`src/rtl/ld_proj_to_affine.sv`:
```
// ld_proj_to_affine: converts a Lopez-Dahab projective point (X,Y,Z) over
// GF(2^M) to affine coordinates x = X/Z, y = Y/Z^2. Z^-1 is obtained by
// Fermat inversion Z^(2^M-2), computed sequentially with one square and one
// multiply per cycle. One conversion is in flight at a time.
//
// Ports:
//   clk, rst_n            clock, synchronous active-low reset
//   in_valid / in_ready   input handshake (in_ready decoded from state)
//   X_in, Y_in, Z_in      projective coordinates, M bits each
//   out_valid / out_ready output handshake
//   out_x, out_y          affine coordinates, M bits each
//   out_inf               input was the point at infinity (Z==0)
module ld_proj_to_affine #(
    parameter int unsigned M    = 3,
    parameter logic [M-1:0] POLY = M'(3'b011)
) (
    input  logic         clk,
    input  logic         rst_n,
    input  logic         in_valid,
    output logic         in_ready,
    input  logic [M-1:0] X_in,
    input  logic [M-1:0] Y_in,
    input  logic [M-1:0] Z_in,
    output logic         out_valid,
    input  logic         out_ready,
    output logic [M-1:0] out_x,
    output logic [M-1:0] out_y,
    output logic         out_inf
);

    localparam int unsigned CW = $clog2(M) + 1;

    localparam logic [1:0] S_IDLE = 2'd0;
    localparam logic [1:0] S_INV  = 2'd1;
    localparam logic [1:0] S_CONV = 2'd2;
    localparam logic [1:0] S_DONE = 2'd3;

    // Shift-and-add GF(2^M) multiply, reducing by x^M + POLY after each shift.
    function automatic logic [M-1:0] gf_mul(input logic [M-1:0] a, input logic [M-1:0] b);
        logic [M-1:0] r;
        logic         msb;
        r = '0;
        for (int i = int'(M) - 1; i >= 0; i--) begin
            msb = r[M-1];
            r   = {r[M-2:0], 1'b0};
            if (msb)  r = r ^ POLY;
            if (b[i]) r = r ^ a;
        end
        return r;
    endfunction

    logic [1:0]    state, state_d;
    logic [M-1:0]  x_q, x_d;
    logic [M-1:0]  y_q, y_d;
    logic          zero_q, zero_d;
    logic [M-1:0]  t_q, t_d;
    logic [M-1:0]  acc_q, acc_d;
    logic [CW-1:0] cnt_q, cnt_d;
    logic [M-1:0]  out_x_d, out_y_d;
    logic          out_inf_d, out_valid_d;
    logic [M-1:0]  t_sq, inv2;

    assign in_ready = (state == S_IDLE);
    assign t_sq     = gf_mul(t_q, t_q);
    assign inv2     = gf_mul(acc_q, acc_q);

    // Next-state and datapath update.
    always_comb begin
        state_d     = state;
        x_d         = x_q;
        y_d         = y_q;
        zero_d      = zero_q;
        t_d         = t_q;
        acc_d       = acc_q;
        cnt_d       = cnt_q;
        out_x_d     = out_x;
        out_y_d     = out_y;
        out_inf_d   = out_inf;
        out_valid_d = out_valid;
        case (state)
            S_IDLE: begin
                if (in_valid) begin
                    x_d     = X_in;
                    y_d     = Y_in;
                    zero_d  = (Z_in == '0);
                    t_d     = Z_in;
                    acc_d   = M'(1);
                    cnt_d   = CW'(1);
                    state_d = S_INV;
                end
            end
            S_INV: begin
                // acc accumulates Z^(2+4+..+2^cnt); after M-1 steps it is Z^-1.
                t_d   = t_sq;
                acc_d = gf_mul(acc_q, t_sq);
                cnt_d = cnt_q + CW'(1);
                if (cnt_q == CW'(M - 1)) state_d = S_CONV;
            end
            S_CONV: begin
                // Z==0 yields acc==0, so both coordinates fall out as zero.
                out_x_d     = gf_mul(x_q, acc_q);
                out_y_d     = gf_mul(y_q, inv2);
                out_inf_d   = zero_q;
                out_valid_d = 1'b1;
                state_d     = S_DONE;
            end
            S_DONE: begin
                if (out_ready) begin
                    out_valid_d = 1'b0;
                    state_d     = S_IDLE;
                end
            end
            default: state_d = S_IDLE;
        endcase
    end

    // State and data registers.
    always_ff @(posedge clk) begin
        if (!rst_n) begin
            state     <= S_IDLE;
            x_q       <= '0;
            y_q       <= '0;
            zero_q    <= 1'b0;
            t_q       <= '0;
            acc_q     <= '0;
            cnt_q     <= '0;
            out_x     <= '0;
            out_y     <= '0;
            out_inf   <= 1'b0;
            out_valid <= 1'b0;
        end else begin
            state     <= state_d;
            x_q       <= x_d;
            y_q       <= y_d;
            zero_q    <= zero_d;
            t_q       <= t_d;
            acc_q     <= acc_d;
            cnt_q     <= cnt_d;
            out_x     <= out_x_d;
            out_y     <= out_y_d;
            out_inf   <= out_inf_d;
            out_valid <= out_valid_d;
        end
    end

endmodule

```
`config.mk`:
```
export PLATFORM = ihp-sg13g2
export DESIGN_NAME = ld_proj_to_affine
export DESIGN_NICKNAME = d
export VERILOG_FILES = /design/src/rtl/ld_proj_to_affine.sv
export SDC_FILE = /design/constraint.sdc
export NUM_CORES = 1
export LEC_CHECK = 0
export BUFFER_PORTS_ARGS = -buffer_cell sg13g2_buf_4
export CORE_MARGIN = 20
export CORE_UTILIZATION = 60
export CTS_BUF_LIST = sg13g2_buf_8 sg13g2_buf_16
export CTS_CLUSTER_SIZE = 6
export DETAILED_ROUTE_END_ITERATION = 7
export GPL_TIMING_DRIVEN = 0
export PLACE_DENSITY = 0.8
export SYNTH_ARGS = -nofsm -noshare
export SYNTH_HDL_FRONTEND = slang
export SYNTH_SLANG_ARGS = --single-unit
export TNS_END_PERCENT = 5
```
`constraint.sdc`:
```
create_clock -name clk -period 1.6 [get_ports clk]
set_clock_uncertainty 0.15 [all_clocks]
set_input_delay 0.16 -clock clk [delete_from_list [all_inputs] [get_ports clk]]
set_output_delay 0.16 -clock clk [all_outputs]
set_load 0.01 [all_outputs]
```
==> impl_metrics.tcl, run 1 <==
set metrics [dict create \
    fin_cells 321 \
    seqPwrFrac_pct 58.6 \
    critPathLaunchType "flip-flop" \
    wl_metal3_mm 2.899 \
    root_buffer "buf_8" \
    wl_metal4_um 561 \
    maxSlewHeadroom_pct 89.39 \
    vias 1858 \
    grt_pass1_vias 1879 \
    synth_common_cells "35 x nand2_1, 26 x dfrbpq_1, 24 x a21oi_1" \
    total_power_mw 1.590 \
    min_path_type "primary input to flip-flop" \
    setup_viol 0 \
    clkTransAtPathRegs_ns 0.03 \
    ys_seq_area_share_pct 35.69 \
    cts_inserted_buffers 5 \
    synth_top_area_cell "dfrbpq_1" \
    placed_area_mm2 0.004200 \
    power_frac_clock_pct 24.9 \
    comb_power_share_pct 16.5 \
    place_hpwl_mm 5.546 \
    critical_path_required_ns 1.47 \
    yosysUniqueCellTypes 33 \
    clk_latency_ns 0.14 \
    ys_seq_elements 26 \
    finalWeightedCongestion 0.4909 \
    period_minus_slack_ns 1.449 \
    swShare_pct 19.68 \
    area_growth_pct 21.35 \
    std_cell_rows 19 \
    wl_metal2_mm 3.578 \
    arrival_ns 1.32 \
    tightest_slew_ns 0.2660 \
    fin_tns_setup_ns 0 \
    synth.most_common_cell "nand2_1" \
    synthCells 247 \
    fin_crit_sh_pct 90.58 \
    p_int_mw 1.277 \
    p_per_area_mw_per_mm2 367.1 \
    first_iter_violations 185 \
    die_w_um 117.1 \
    maxSlewViolCount 0 \
    syn_area_per_cell_um2 14.45 \
    synth_warnings 1 \
    critPathKind "flip-flop to flip-flop" \
    final_nets 334 \
    cap_violations 0 \
    status "finished clean" \
    core-area_mm2 0.005516 \
    synthesis.area_mm2 0.003569 \
    port-buffer-count 20 \
    cp_max_fo 8 \
    htreeDepth 2 \
    synth_top_area_share_pct 35.69 \
    rsz0062_at_grt "false" \
    grt_max_degree 9 \
    wire_per_inst_um 21.93 \
    cts_tree "built" \
    route.detailed.drc 0 \
    track_usage_pct 7.444 \
    postCtsSetupRepairBufs 0 \
    initial_core_util_pct 64.70 \
    hold_viol 0 \
    placedCellCount 314 \
    max_freq_mhz 690.0 \
    antenna_found_initial 0 \
    drive_gt1_share_pct 17.45 \
    drv_fanout 0 \
    power_switching_mw 0.3128 \
    insertedDiodeCount 0 \
    synthFlopType "dfrbpq_1" \
    grt_first_pass_wirelength_mm 11.63 \
    vias_per_cell 5.788 \
    irDropWorstVdd_mv 7.516 \
    worstSetupEndpointType "flip-flop" \
    nWellTaps 0 \
    clockBufferDepth 2 \
    io_pins 22 \
    cts_sinks 26 \
    fp.dieH_um 117.1 \
    synth_area_leaders "dfrbpq_1 36%, nand2_1 7.1%, a21oi_1 6.1%" \
    drt-pass1-iter-count 4 \
    static-leakage-power_nw 101.2 \
    ant_nets 0 \
    finalWirelength_mm 7.039 \
    dieArea_mm2 0.01372 \
    post-route-util_pct 78.52 \
    design_area_mm2 0.004331 \
    grt_remaining_overflow 0 \
]
==> per-stage QoR <==
stage | worst slack [ns] | hold slack [ns]
2_1_floorplan | 0.5643 | 0.1193
3_3_place_gp | 0.4778 | 0.1398
3_5_place_dp | 0.08699 | 0.1510
4_1_cts | 0.06967 | 0.02900
5_1_grt | 0.06085 | 0.03760
6_report | 0.1508 | 0.03791
==> worst max-delay path, stage by stage (launching register included) <==
cell      delay, ns
dfrbpq_1       0.18
buf_8          0.07
buf_1          0.15
nor2_2         0.09
buf_1          0.17
nand2_2        0.08
buf_4          0.10
buf_2          0.13
nand3_1        0.12
a21oi_2        0.08
==> layout by cell type (no fill, tap or decap), types with 10 or more instances in the layout <==
master	n
nor2b_1	11
xnor2_1	10
nor2_1	13
a21oi_1	24
nand3_1	16
o21ai_1	20
nand2_1	35
buf_8	14
buf_1	23
tiehi	26
dfrbpq_1	26
buf_4	25
==> cell type report <==
type	count	area (µm²)
Sequential cell	26	1274
Clock buffer	5	117.9
Inverter	10	59.88
Tie cell	26	188.7
Timing Repair Buffer	42	451.8
Clock inverter	2	10.89
Buffer	20	335.7
Fill cell	260	1185
Multi-Input combinational cell	190	1892
==> what timing repair did <==
item | in CTS | in global routing
setup endpoints to repair | 0 | 1
hold endpoints to repair | 0 | 0
hold buffers | 0 | 0
gates resized for setup | 0 | 1
==> per-layer routing <==
metal   vias to the layer above  GRT usage, %  part of all wire, %
Metal4                        0        0.6540                  8.0
Metal1                      984             -                    -
Metal3                       82         10.58                   41
Metal2                      792         19.83                   51
Metal5                        -             0                    0
==> power groups by stage <==
stage / sequential [mW] / combinational [mW] / clock (mW)
2_1_floorplan: 0.936 / 0.186 / 0
3_3_place_gp: 0.938 / 0.238 / 0
3_5_place_dp: 0.939 / 0.257 / 0
4_1_cts: 0.931 / 0.260 / 0.403
5_1_grt: 0.932 / 0.287 / 0.429
6_report: 0.931 / 0.263 / 0.396
==> sequential cells by signal, indices dropped and copies added, names as in the netlist <==
signal     cells
acc_q          3
zero_q         1
out_valid      1
y_q            3
out_inf        1
out_y          3
out_x          3
cnt_q          3
t_q            3
state          2
x_q            3
==> logic make-up (layout without fill, tap and decap cells) <==
logic type | after synthesis | in the layout | share of synthesized area, %
xor+xnor | 15 | 15 | 6.101
buf+inv | 30 | 79 | 11.08
mux | 7 | 7 | 3.559
compound gates | 60 | 60 | 16.87
simple gates | 108 | 108 | 26.49
flops | 26 | 26 | 35.69
other cells | 1 | 26 | 0.2034
==> final timing paths <==
| path | from | to | slack, ns | cells after the start |
|---|---|---|---|---|
| setup / recovery | state[0] | cnt_q[2] | 0.15 | 9 |
| hold / removal | Y_in[0] | y_q[0] | 0.04 | 3 |
| setup reg to reg | state[0] | cnt_q[2] | 0.15 | 9 |
| hold reg to reg | out_x[0] | out_x[0] | 0.15 | 2 |
(Power assumes the default switching activity.)
==> run 2, diff against run 1 <==
CTS_BUF_LIST = unset   (was sg13g2_buf_8 sg13g2_buf_16)
SETUP_SLACK_MARGIN = 0.5   (was unset)
==> run 2 against run 1 <==
  * Setup slack improved by 0.21 ns
  * Flip-flop and latch count unchanged
  * Register-to-register slack improved by 0.21 ns
  * Wire length rose by 38%
  * Fmax grew 17%
  * Highest routed layer is now Metal5
  * Clock power down 30%
  * First-iteration DRC count is 31% higher
  * Hold slack got worse by 0.020 ns
  * Power shrank 0.81%
==> impl_metrics.tcl, run 2 (same netlist as run 1, synthesis figures left out) <==
set metrics [dict create \
    drv_fanout 0 \
    drt-pass1-iter-count 4 \
    hold_depth 3 \
    clkTransAtPathRegs_ns 0.06 \
    seqCellArea_mm2 0.001285 \
    arrival_ns 1.14 \
    grt_remaining_overflow 0 \
    reg2regPathDepth 7 \
    io_pins 22 \
    critical_path_required_ns 1.50 \
    wl_metal3_mm 3.614 \
    fin_cells 346 \
    max_freq_mhz 807.6 \
    initial_core_util_pct 64.70 \
    layout_commonest_cell "buf_4" \
    setup_viol 0 \
    status "finished clean" \
    irDropWorstVdd_mv 5.067 \
    vias_per_cell 6.509 \
    grt_max_degree 9 \
    track_usage_pct 8.526 \
    antenna_found_initial 0 \
    fp.dieH_um 117.1 \
    placedCellCount 314 \
    post-route-util_pct 89.84 \
    port-buffer-count 20 \
    drive_gt1_share_pct 28.90 \
    fin_crit_sh_pct 77.39 \
    layout_common_cells "33 x buf_4, 29 x nand2_1, 26 x tiehi, 21 x buf_8" \
    wl_metal2_mm 4.639 \
    critPathKind "flip-flop to flip-flop" \
    fin_tns_setup_ns 0 \
    worstSetupEndpointType "flip-flop" \
    dieArea_mm2 0.01372 \
    p_per_area_mw_per_mm2 318.3 \
    grt_pass1_vias 2028 \
    wire_per_inst_um 27.98 \
    cts_inserted_buffers 5 \
    first_iter_violations 242 \
    clk_latency_ns 0.20 \
    cts_tree "built" \
    tightest_slew_ns 0.2218 \
    cap_violations 0 \
    wl_metal4_mm 1.391 \
    htreeDepth 2 \
    final_nets 359 \
    die_w_um 117.1 \
    vias 2252 \
    fill_cells 157 \
    core-area_mm2 0.005516 \
    route.detailed.drc 0 \
    root_buffer "buf_4" \
    finalWeightedCongestion 0.4909 \
    min_to "x_q[1]" \
    hold_viol 0 \
    holdWs_ns 0.01771 \
    min_path_type "primary input to flip-flop" \
    period_minus_slack_ns 1.238 \
    maxSlewHeadroom_pct 91.15 \
    reg2reg_slack_ns 0.36 \
    nWellTaps 0 \
    finalWorstSetupSlack_ns 0.3618 \
    insertedDiodeCount 0 \
    std_cell_rows 19 \
    rsz0062_at_grt "true" \
    grt_first_pass_wirelength_mm 13.18 \
    finalWirelength_mm 9.682 \
    cts_sinks 26 \
    cp_max_fo 7 \
    area_growth_pct 38.84 \
    min_from "X_in[1]" \
    multi_input_area_mm2 0.001961 \
    maxSlewViolCount 0 \
    static-leakage-power_nw 91.30 \
    clockBufferDepth 2 \
    r2r_end "y_q[2]" \
    r2r_start "state[0]" \
    place_hpwl_mm 5.546 \
    critPathLaunchType "flip-flop" \
    ant_nets 0 \
    pre_cts_slack_ns 0.08699 \
]
[run 2: final cells by class]
| class | count | share of cell area [%] |
|---|---|---|
| Sequential cell | 26 | 25.92 |
| Multi-Input combinational cell | 190 | 39.58 |
| Clock inverter | 2 | 0.2197 |
| Tie cell | 26 | 3.808 |
| Timing Repair Buffer | 67 | 20.10 |
| Buffer | 20 | 7.543 |
| Inverter | 10 | 1.355 |
| Clock buffer | 5 | 1.465 |
[run 2: where the power goes]
group	internal [mW]	switching [mW]
sequential	0.912	0.0172
clock	0.120	0.159
combinational	0.194	0.175
[run 2: worst max path at each step]
| stage | startpoint | end | slack [ns] | cells past startpoint |
|---|---|---|---|---|
| 2_1_floorplan | y_q[2] | out_y[1] | 0.56 | 6 |
| 3_3_place_gp | acc_q[2] | out_x[1] | 0.48 | 6 |
| 3_5_place_dp | state[0] | cnt_q[2] | 0.09 | 9 |
| 4_1_cts | acc_q[0] | out_y[2] | 0.44 | 8 |
| 5_1_grt | state[0] | y_q[2] | 0.32 | 7 |
| 6_report | state[0] | y_q[2] | 0.36 | 7 |
[run 2: metal layers]
layer | vias up | GRT usage [%] | share of wire (%)
Metal1 | 1028 | - | -
Metal2 | 1018 | 23.58 | 48
Metal3 | 202 | 11.44 | 37
Metal4 | 4 | 0.7917 | 14
Metal5 | - | 0 | 0.37
[run 2: through the flow]
stage	total power, mW	cell area [µm²]
3_5_place_dp	1.196	4200
2_1_floorplan	1.121	3750
6_report	1.577	4955
5_1_grt	1.623	4955
3_3_place_gp	1.176	4041
4_1_cts	1.515	4734
[run 2: what timing repair did]
item	4_1_cts	5_1_grt
setup endpoints to repair	27	24
gates resized for setup	54	26
hold buffers	7	0
cloned	0	0
setup buffers	11	7
pin swaps	8	19
hold endpoints to repair	6	0
[run 2: worst max-delay path: stages (launching register included)]
cell and delay, ns:
dfrbpq_1 0.19, buf_8 0.08, buf_16 0.07, nor2_2 0.09, buf_8 0.10, buf_1 0.13
nand3_1 0.12, a21oi_1 0.16
